$ cat src/rtl/mem_ctrl_pkg.sv
// rtl/mem_ctrl_pkg.sv - shared state, source encodings and defaults for the memory access sequencer
package mem_ctrl_pkg;

  typedef enum logic [2:0] {
    IDLE,
    ADDR,
    ACCESS,
    XFER,
    RESP
  } state_t;

  localparam logic SRC_IF = 1'b0;
  localparam logic SRC_LS = 1'b1;

  localparam int WAIT_CYCLES_DEF = 1;

endpackage

$ cat src/rtl/mem_arbiter.sv
// rtl/mem_arbiter.sv - two-requester picker (IF/LS); MEM_RR_ARB_EN selects round-robin over fixed LS priority
module mem_arbiter
  import mem_ctrl_pkg::*;
(
`ifdef MEM_RR_ARB_EN
  input  logic clock,
  input  logic clear,
  input  logic grant_en,
`endif
  input  logic if_req,
  input  logic ls_req,
  output logic any_req,
  output logic grant_src
);

  assign any_req = if_req | ls_req;

`ifdef MEM_RR_ARB_EN
  logic last_grant;

  // Starts at LS so the very first contention goes to IF.
  always_ff @(posedge clock or posedge clear) begin
    if (clear) begin
      last_grant <= SRC_LS;
    end else if (grant_en) begin
      last_grant <= grant_src;
    end
  end

  always_comb begin
    grant_src = SRC_IF;
    if (if_req && ls_req) begin
      grant_src = (last_grant == SRC_LS) ? SRC_IF : SRC_LS;
    end else if (ls_req) begin
      grant_src = SRC_LS;
    end
  end
`else
  always_comb begin
    grant_src = ls_req ? SRC_LS : SRC_IF;
  end
`endif

endmodule

$ cat src/rtl/mem_access_ctrl.sv
// rtl/mem_access_ctrl.sv - MAR/MDR/RAM access sequencer shared by fetch and load/store; MEM_RR_ARB_EN enables round-robin
module mem_access_ctrl
  import mem_ctrl_pkg::*;
#(
  parameter int WAIT_CYCLES = WAIT_CYCLES_DEF,
  parameter int CNT_W       = 4
) (
  input  logic clock,
  input  logic clear,
  input  logic if_req,
  output logic if_ack,
  input  logic ls_req,
  input  logic ls_we,
  output logic ls_ack,
  output logic PCout,
  output logic EAout,
  output logic MARin,
  output logic mem_read,
  output logic mem_write,
  output logic MDRin,
  output logic mdr_read,
  output logic busy
);

  localparam logic [CNT_W-1:0] CNT_LOAD = CNT_W'(WAIT_CYCLES);
  localparam logic [CNT_W-1:0] CNT_ONE  = CNT_W'(1);

  state_t           state, state_n;
  logic [CNT_W-1:0] cnt, cnt_n;
  logic             src, src_n;
  logic             we, we_n;
  logic             any_req, grant_src, grant_en;

  mem_arbiter u_arb (
`ifdef MEM_RR_ARB_EN
    .clock    (clock),
    .clear    (clear),
    .grant_en (grant_en),
`endif
    .if_req   (if_req),
    .ls_req   (ls_req),
    .any_req  (any_req),
    .grant_src(grant_src)
  );

  always_ff @(posedge clock or posedge clear) begin
    if (clear) begin
      state <= IDLE;
      cnt   <= '0;
      src   <= SRC_IF;
      we    <= 1'b0;
    end else begin
      state <= state_n;
      cnt   <= cnt_n;
      src   <= src_n;
      we    <= we_n;
    end
  end

  // Outputs depend only on registered state/src/we; inputs feed next-state only.
  always_comb begin
    state_n   = state;
    cnt_n     = cnt;
    src_n     = src;
    we_n      = we;
    grant_en  = 1'b0;
    if_ack    = 1'b0;
    ls_ack    = 1'b0;
    PCout     = 1'b0;
    EAout     = 1'b0;
    MARin     = 1'b0;
    mem_read  = 1'b0;
    mem_write = 1'b0;
    MDRin     = 1'b0;
    mdr_read  = 1'b0;
    busy      = (state != IDLE);

    case (state)
      IDLE: begin
        if (any_req) begin
          grant_en = 1'b1;
          src_n    = grant_src;
          we_n     = (grant_src == SRC_LS) && ls_we;
          state_n  = ADDR;
        end
      end
      ADDR: begin
        MARin   = 1'b1;
        PCout   = (src == SRC_IF);
        EAout   = (src == SRC_LS);
        cnt_n   = CNT_LOAD;
        state_n = (WAIT_CYCLES == 0) ? XFER : ACCESS;
      end
      ACCESS: begin
        mem_read  = ~we;
        mem_write = we;
        cnt_n     = cnt - CNT_ONE;
        if (cnt == CNT_ONE) begin
          state_n = XFER;
        end
      end
      XFER: begin
        mem_read  = ~we;
        mem_write = we;
        MDRin     = ~we;
        mdr_read  = ~we;
        state_n   = RESP;
      end
      RESP: begin
        if_ack  = (src == SRC_IF);
        ls_ack  = (src == SRC_LS);
        state_n = IDLE;
      end
      default: begin
        state_n = IDLE;
      end
    endcase
  end

endmodule

$ cat config.mk
export PLATFORM = asap7
export DESIGN_NAME = mem_access_ctrl
export DESIGN_NICKNAME = d
export VERILOG_FILES = /design/src/rtl/mem_ctrl_pkg.sv /design/src/rtl/mem_arbiter.sv /design/src/rtl/mem_access_ctrl.sv
export SDC_FILE = /design/constraint.sdc
export NUM_CORES = 1
export LEC_CHECK = 0
export BUFFER_PORTS_ARGS = -buffer_cell BUFx2_ASAP7_75t_R
export CORE_AREA = 1 1 5.1 5.3
export CORNER = BC
export CTS_CLUSTER_SIZE = 30
export DETAILED_ROUTE_END_ITERATION = 12
export DIE_AREA = 0 0 6.1 6.3
export HOLD_SLACK_MARGIN = 8.0
export PLACE_DENSITY = 0.75
export SLEW_MARGIN = 20
export SYNTH_ARGS = -nofsm -noshare
export SYNTH_HDL_FRONTEND = slang
export SYNTH_SLANG_ARGS = --single-unit
$ cat constraint.sdc
# times in ps, capacitances in fF
create_clock -name clock -period 300 [get_ports clock]
set_clock_uncertainty 5 [all_clocks]
set_input_delay 60 -clock clock [delete_from_list [all_inputs] [get_ports clock]]
set_output_delay 60 -clock clock [all_outputs]
set_load 2 [all_outputs]
==> metrics.yaml, run 1 <==
grt_pass1_vias: 560
drt-total-wl_um: 141
outcome: "finished clean"
clk_pin_slew_ps: 14
top_layer: "M5"
ios: 15
reg2reg_slack_ps: 139
max_clock_freq_ghz: 4.217
dp_cells: 107
overflow: 0
fin_crit_sh_pct: 79.04
p_total_mw: 0.3223
num_vias: 590
required_ps: 235
wl_m2_um: 51
seq_area_frac_synth_pct: 40.28
min_path_type: "in2async"
via_per_inst: 5.315
synth.distinct_cells: 27
clockBufferDepth: 2
die-area_um2: 38.43
layout-drive-gt1-share_pct: 43.21
period_needed_ps: 237.1
syn_avg_cell_area_um2: 0.1436
setup_violations: 0
critPathMaxFanout: 9
arrival_ps: 172
insertion_delay_ps: 29
fillCellCount: 89
worst_slew_pin_slew_ps: 72.64
irDropWorstVdd_mv: 8.320
grt_setup_unrepaired: "false"
cts_resized: 0
crit_path_end_kind: "output pin"
rows: 15
synth_cells: 59
post-cts-setup-buffers: 0
maxCapViolCount: 0
hold_viol: 0
place_area_um2: 10.21
place_ws_ps: 95.80
cts_tree: "done"
cts_sinks: 9
initial_core_util_pct: 51.65
drv_slew: 0
ant_nets: 0
final_area_um2: 10.50
area_growth_pct: 23.92
routed-wl-m4_um: 12
buffer_ports.inserted: 14
die-width_um: 6.100
synth_seq_cells: 9
grt_max_degree: 10
setup_ws_ps: 62.87
final_cells: 111
place_congestion: 0.4864
die_y_um: 6.300
drt_iter0_markers: 3
track_usage_pct: 4.866
drtPass1Iterations: 3
drc_errors: 0
cts_hold_buffers: 0
wl_m3_um: 70
core_area_um2: 16.40
cts-root-buf: "BUFx2"
slew_headroom_pct: 77.30
whs_ps: 35.61
grt_pass1_wl_um: 231
ys_warn_count: 1
nNetsFinal: 87
crit_type: "reg2out"
p_leak_nw: 5.034
routedWlPerCell_um: 1.270
syn_area_um2: 8.471
cts_buffers: 3
fin_util_pct: 64.00
cp-start-kind: "register"
tns_ps: 0
p_per_area_mw_per_mm2: 30700
dp_hpwl_um: 111.8
antenna_cells_inserted: 0
h-tree-depth: 1
[power breakdown]
part           total [mW]  internal, mW  switching [mW]
logic               0.175        0.0939          0.0814
clock network      0.0342        0.0176          0.0166
registers           0.113        0.0726          0.0402
total               0.322         0.184           0.138
[layer usage]
metal,vias up,global-route usage [%]
M7,-,0
M6,0,0
M5,0,2.394
M4,13,2.294
M3,28,9.439
M2,321,9.822
M1,228,-
[state kept, by name, indices dropped and copies added, names as in the netlist]
name   cells
we         1
cnt        4
state      3
src        1
[synth_stat cells (all sizes together)]
cell,n,area [um2]
AND2,6,0.5249
AOI21,1,0.1166
AO221,1,0.1604
TIEHI,1,0.04374
INV,12,0.5832
NOR2,1,0.08748
OAI21,1,0.1166
DFFASRHQN,9,3.412
OR3,1,0.08748
XNOR2,1,0.1604
AOI22,1,0.1458
AO21,2,0.1895
NAND2,2,0.2333
AO32,2,0.2333
OA211,1,0.1166
AND5,1,0.2916
AND4,3,0.3353
BUF,4,0.5103
OA31,1,0.2187
AND3,7,0.7290
XOR2,1,0.1750
[kinds of logic (layout without fill, tap and decap cells)]
logic type / after synthesis / after routing / share of synthesized area, %
XOR/XNOR: 2 / 2 / 3.959
flip-flops: 9 / 9 / 40.28
other: 1 / 9 / 0.5164
buffers and inverters: 16 / 30 / 12.91
AND/OR/NAND/NOR: 21 / 21 / 27.02
AO/OA/AOI/OAI: 10 / 10 / 15.32
[worst max-delay path, cell delays in order, from the launching register on]
cell         delay, ps
DFFASRHQNx1         70
INVx5               19
AND3x1              22
AND2x2              17
BUFx2               15
[placed cells by master, fill, tap and decap left out]
cell,n
XOR2x1,1
AND4x2,2
OR3x1,1
INVx1,11
AO21x2,1
OAI21x1,1
BUFx2,18
AOI22x1,1
TIEHIx1,9
DFFASRHQNx1,9
OA211x2,1
NAND2x2,1
AO32x1,2
AND3x4,1
XNOR2x2,1
AO21x1,1
AND5x2,1
AND2x2,6
AO221x2,1
AND3x1,6
AOI21x1,1
NOR2x1,1
AND4x1,1
INVx5,1
OA31x2,1
NAND2x1,1
[final cells by class]
cell class	instances	area, um2	share of cell area (%)
clock buffers	4	0.2916	2.778
inverters	12	0.5832	5.556
multi-input cells	33	3.922	37.36
flip-flops and latches	9	3.412	32.50
well taps	30	0.8748	8.333
tie cells	9	0.3937	3.750
repair buffers	14	1.021	9.722
[worst paths after layout]
| check | from | endpoint | cells past startpoint |
|---|---|---|---|
| max | state[1] | mdr_read | 4 |
| min | clear | state[0] | 2 |
| max reg2reg | state[1] | cnt[1] | 3 |
| min reg2reg | cnt[0] | cnt[0] | 1 |
| max in group asynchronous | clear | cnt[3] | 2 |
| min in group clock | ls_we | we | 2 |
No activity file was read; power rests on OpenSTA's default activity.
==> inputs of run 2 (changes only) <==
CORE_AREA = default   (was 1 1 5.1 5.3)
CORE_UTILIZATION = 52   (was default)
DIE_AREA = default   (was 0 0 6.1 6.3)
clock period = 230 ps   (was 300 ps; I/O delays follow)
==> run 2 against run 1 <==
  * Core utilization rose by 5.7 points
  * Via count fell by 1.4%
  * Sequential power rose by 23%
  * Die area fell by 5.2%
  * Register-to-register slack got worse by 71 ps
  * Design area rose by 0.28%
  * Count of clock-buffer cells in the layout did not move
  * Critical path depth did not move
  * Non-clock buffer count rose by 1
  * Final cell count fell by 0.90%
  * Worst setup slack got worse by 56 ps
  * Highest routed layer unchanged
==> metrics.yaml, run 2 (synthesis gave the netlist of run 1 again) <==
outcome: "finished clean"
cts_tree: "done"
grt_pass1_vias: 559  # -0.18%
ant_nets: 0  # unchanged
tns_ps: 0  # unchanged
area_growth_pct: 24.27
crit_path_end_kind: "output pin"
regArea_um2: 3.412  # unchanged
routedWlPerCell_um: 1.282  # +0.91%
die-area_um2: 36.43  # -5.2%
overflow: 0  # unchanged
clockBufferDepth: 2  # unchanged
clk_pin_slew_ps: 13  # about the same
drtPass1Iterations: 3  # unchanged
grt_use_m3_pct: 10.42  # +0.98 points
num_vias: 582  # -1.4%
crit_type: "reg2out"
hold_viol: 0  # unchanged
dp_hpwl_um: 113.8  # +1.8%
p_total_mw: 0.4241  # +32%
irDropWorstVdd_mv: 8.990  # +8.1%
fin_crit_sh_pct: 97.06
place_congestion: 0.4735  # -2.7%
cts_sinks: 9  # unchanged
drt-total-wl_um: 141  # unchanged
layout-drive-gt1-share_pct: 43.90  # +0.69 points
crit_buf_inv: 2  # unchanged
cp-start-kind: "register"
cts-root-buf: "BUFx2"
min_path_type: "in2async"
grt.busiest_layer: "M2"
max_stage_delay_ps: 70  # about the same
drc_errors: 0  # unchanged
top_regs: "cnt x4, state x3"
worst-path-stages: 4  # unchanged
grt_setup_unrepaired: "false"
mostFrequentLayoutCell: "BUFx2"
top_register: "cnt"
track_usage_pct: 5.396  # +0.53 points
die-width_um: 6.036  # -1.0%
grt_pass1_wl_um: 234  # +1.3%
insertion_delay_ps: 28  # about the same
max_clock_freq_ghz: 4.479
worst_slew_pin_slew_ps: 71.81  # -0.8320 ps
use_m2_pct: 10.50  # +0.68 points
maxCapViolCount: 0  # unchanged
cts_resized: 0  # unchanged
cp_slowest_cell: "DFFASRHQNx1"
slew_headroom_pct: 77.56  # +0.26 points
via_per_inst: 5.291  # -0.46%
p_leak_nw: 5.113  # +1.6%
initial_core_util_pct: 56.08  # +4.4 points
mostFrequentLayoutCells: "BUFx2, INVx1, DFFASRHQNx1, TIEHIx1"
grt_use_m4_pct: 2.625  # +0.33 points
drt_iter0_markers: 15  # +12
multiInputGateArea_um2: 3.922  # unchanged
cts_hold_buffers: 0  # unchanged
p_per_area_mw_per_mm2: 40290  # +31%
cp_cell_sequence: "INVx5 -> AND3x1 -> AND2x2 -> BUFx2"
required_ps: 179  # -56 ps
period_needed_ps: 223.2
critPathMaxFanout: 9  # unchanged
ios: 15  # unchanged
buffer_ports.inserted: 14  # unchanged
grt_max_degree: 10  # unchanged
h-tree-depth: 1  # unchanged
largest_reg_flops: 4  # unchanged
ff2ff_path_depth: 3  # unchanged
rows: 14  # -1
path_delay_family: "flip-flops"
drv_slew: 0  # unchanged
setup_violations: 0  # unchanged
fillCellCount: 90  # +1.1%
core_area_um2: 15.10  # -7.9%
cts_buffers: 3  # unchanged
nNetsFinal: 88  # +1.1%
antenna_cells_inserted: 0  # unchanged
post-cts-setup-buffers: 0  # unchanged
die_y_um: 6.036  # -4.2%
arrival_ps: 172  # about the same
## run 2: cell types whose count changed in the layout (fill, tap and decap cells not counted), sizes merged
cell  previous run  this run
BUF             18        19
## run 2: final timing paths
check | from | endpoint | slack, ps
hold reg to reg | state[0] | state[2] | 46
hold / removal | clear | state[2] | 22
max in group asynchronous | clear | src | 186
setup reg to reg | state[1] | cnt[1] | 68
setup / recovery | state[1] | MDRin | 7
min in group clock | ls_we | we | 27
## run 2: through the flow
| step | area (um2) | util [%] | std cells | hold slack, ps | setup WS (ps) |
|---|---|---|---|---|---|
| after global routing | 10.53 | 69.69 | 110 | 22.85 | 1.163 |
| after detailed placement | 10.24 | 67.76 | 106 | 45.94 | 39.85 |
| after floorplan | 8.821 | - | 67 | 38.14 | 58.75 |
| final | 10.53 | 69.69 | 110 | 22.45 | 6.759 |
| after global placement | 10.24 | 67.76 | 106 | 45.99 | 41.79 |
| after CTS | 10.53 | 69.69 | 110 | 23.33 | 7.317 |
## run 2: report_power, final
group | total, mW | leakage, nW | switching (mW) | internal, mW
sequential | 0.139 | 1.01 | 0.0448 | 0.0947
combinational | 0.241 | 3.93 | 0.115 | 0.126
clock | 0.0435 | 0.174 | 0.0205 | 0.0230
## run 2: layout make-up
class                      instances  area share [%]
timing repair buffer              15           10.53
sequential                         9           32.41
inverter                          12           5.540
clock buffer                       4           2.770
tie                                9           3.740
multi-input combinational         33           37.26
tap                               28           7.756
## run 2: metal layers
layer / vias to the layer above / wire [um]
M7: - / 0
M5: 0 / 8
M4: 11 / 15
M6: 0 / 0
M2: 307 / 49
M3: 34 / 67
M1: 230 / -
==> inputs of run 3 (changes only) <==
REMOVE_ABC_BUFFERS = 1   (was default)
==> run 3 against run 2 <==
  * Non-clock buffer count stayed put
  * Count of clock-buffer cells in the layout stayed put
  * Core utilization stayed put
  * Wire length is 5.0% lower
  * Sequential share of layout area stayed put
  * Critical path depth stayed put
  * Highest routed layer unchanged
==> metrics.yaml, run 3 (synthesis gave the netlist of run 1 again) <==
overflow: 0  # unchanged
final_area_um2: 10.53  # unchanged
switching_share_pct: 42.47  # -0.047 points
h-tree-depth: 1  # unchanged
required_ps: 179  # about the same
setup_violations: 0  # unchanged
critPathCapture: "mdr_read"
p_total_mw: 0.4237  # about the same
place_ws_ps: 40.56  # +0.7033 ps
grt_pass1_wl_um: 214  # -8.5%
fin_crit_sh_pct: 96.36  # -0.70 points
nNetsFinal: 88  # unchanged
period_needed_ps: 221.6  # -1.605 ps
insertion_delay_ps: 28  # about the same
via_per_inst: 5.318  # +0.52%
clock_power_share_pct: 10.4  # about the same
top_regs: "cnt x4, state x3"
cts_buffers: 3  # unchanged
track_usage_pct: 4.935  # -0.46 points
max_clock_freq_ghz: 4.512  # +0.72%
core_area_um2: 15.10  # unchanged
seqPwrFrac_pct: 32.8  # about the same
rr_endpoint: "cnt[1]"
area_growth_pct: 24.27  # unchanged
largest_reg_flops: 4  # unchanged
internal_power_mw: 0.2438  # about the same
p_comb_share_pct: 56.8  # about the same
slew_headroom_pct: 77.64  # +0.081 points
outcome: "finished clean"
p_per_area_mw_per_mm2: 40250  # about the same
drt-total-wl_um: 134  # -5.0%
cts_sinks: 9  # unchanged
final_cells: 110  # unchanged
clk_pin_slew_ps: 14  # about the same
multiInputGateArea_um2: 3.922  # unchanged
crit_path_start: "state[1]"
rows: 14  # unchanged
die_y_um: 6.036  # unchanged
crit_path_end_kind: "output pin"
place_congestion: 0.4888  # +3.2%
hold_viol: 0  # unchanged
drv_slew: 0  # unchanged
tns_ps: 0  # unchanged
drtPass1Iterations: 1  # -2
num_vias: 585  # +0.52%
antenna_cells_inserted: 0  # unchanged
ios: 15  # unchanged
mostFrequentLayoutCells: "BUFx2, INVx1, DFFASRHQNx1, TIEHIx1"
worst_slew_pin_slew_ps: 71.55  # -0.2582 ps
cp-start-kind: "register"
top_register: "cnt"
p_sw_mw: 0.1799  # -0.21%
grt_pass1_vias: 528  # -5.5%
die-area_um2: 36.43  # unchanged
critPathMaxFanout: 9  # unchanged
drt_iter0_markers: 0  # -15
crit_type: "reg2out"
drc_errors: 0  # unchanged
dp_hpwl_um: 108.3  # -4.8%
p_leak_nw: 5.113  # unchanged
ff2ff_path_depth: 3  # unchanged
cts_resized: 0  # unchanged
layout-drive-gt1-share_pct: 43.90  # unchanged
dp_cells: 106  # unchanged
buffer_ports.inserted: 14  # unchanged
place_area_um2: 10.24  # unchanged
ant_nets: 0  # unchanged
arrival_ps: 171  # -2 ps
mostFrequentLayoutCell: "BUFx2"
cts_tree: "done"
fin_util_pct: 69.69  # unchanged
post-cts-setup-buffers: 0  # unchanged
maxCapViolCount: 0  # unchanged
grt_max_degree: 10  # unchanged
min_path_type: "in2async"
cts-root-buf: "BUFx2"
cts_hold_buffers: 0  # unchanged
fillCellCount: 87  # -3.3%
clockBufferDepth: 2  # unchanged
grt_setup_unrepaired: "false"
reg2reg_slack_ps: 69  # about the same
routedWlPerCell_um: 1.218  # -5.0%
irDropWorstVdd_mv: 8.628  # -4.0%
setup_ws_ps: 8.365  # +1.605 ps
initial_core_util_pct: 56.08  # unchanged
reg2reg_from: "state[1]"
whs_ps: 22.02  # -0.4253 ps
regArea_um2: 3.412  # unchanged
die-width_um: 6.036  # unchanged
-- run 3: cell counts in the layout (fill, tap and decap cells not counted) --
No cell type changed its count.
-- run 3: critical path: stages, from the launching register on --
cell,delay (ps)
DFFASRHQNx1,70
INVx5,18
AND3x1,21
AND2x2,17
BUFx2,15
-- run 3: how the worst min path moves through the flow --
stage | start | endpoint | slack (ps) | depth (start not counted)
finish | clear | src | 22 | 2
global route | clear | src | 22 | 2
CTS | clear | src | 23 | 2
detailed placement | cnt[0] | cnt[0] | 46 | 1
global placement | state[0] | state[2] | 46 | 2
floorplan | clear | cnt[0] | 38 | 1
-- run 3: cell type report --
cell class	count	share of cell area, %
clock buffers	4	2.770
inverters	12	5.540
multi-input cells	33	37.26
flip-flops and latches	9	32.41
well taps	28	7.756
tie cells	9	3.740
repair buffers	15	10.53
-- run 3: power groups by stage --
stage	logic (mW)	registers (mW)	clock network [mW]
after floorplan	0.187	0.142	0
after detailed placement	0.241	0.140	0
after CTS	0.241	0.139	0.0444
final	0.241	0.139	0.0442
after global placement	0.239	0.140	0
after global routing	0.249	0.142	0.0467
-- run 3: layer usage --
metal	routed length (um)	up-vias	share of wire [%]	global-route usage, %
M1	-	231	-	-
M2	59	325	44	10.49
M3	59	19	44	8.867
M4	8	10	6.0	2.506
M5	7	0	5.2	2.577
M6	0	0	0	0
M7	0	-	0	0
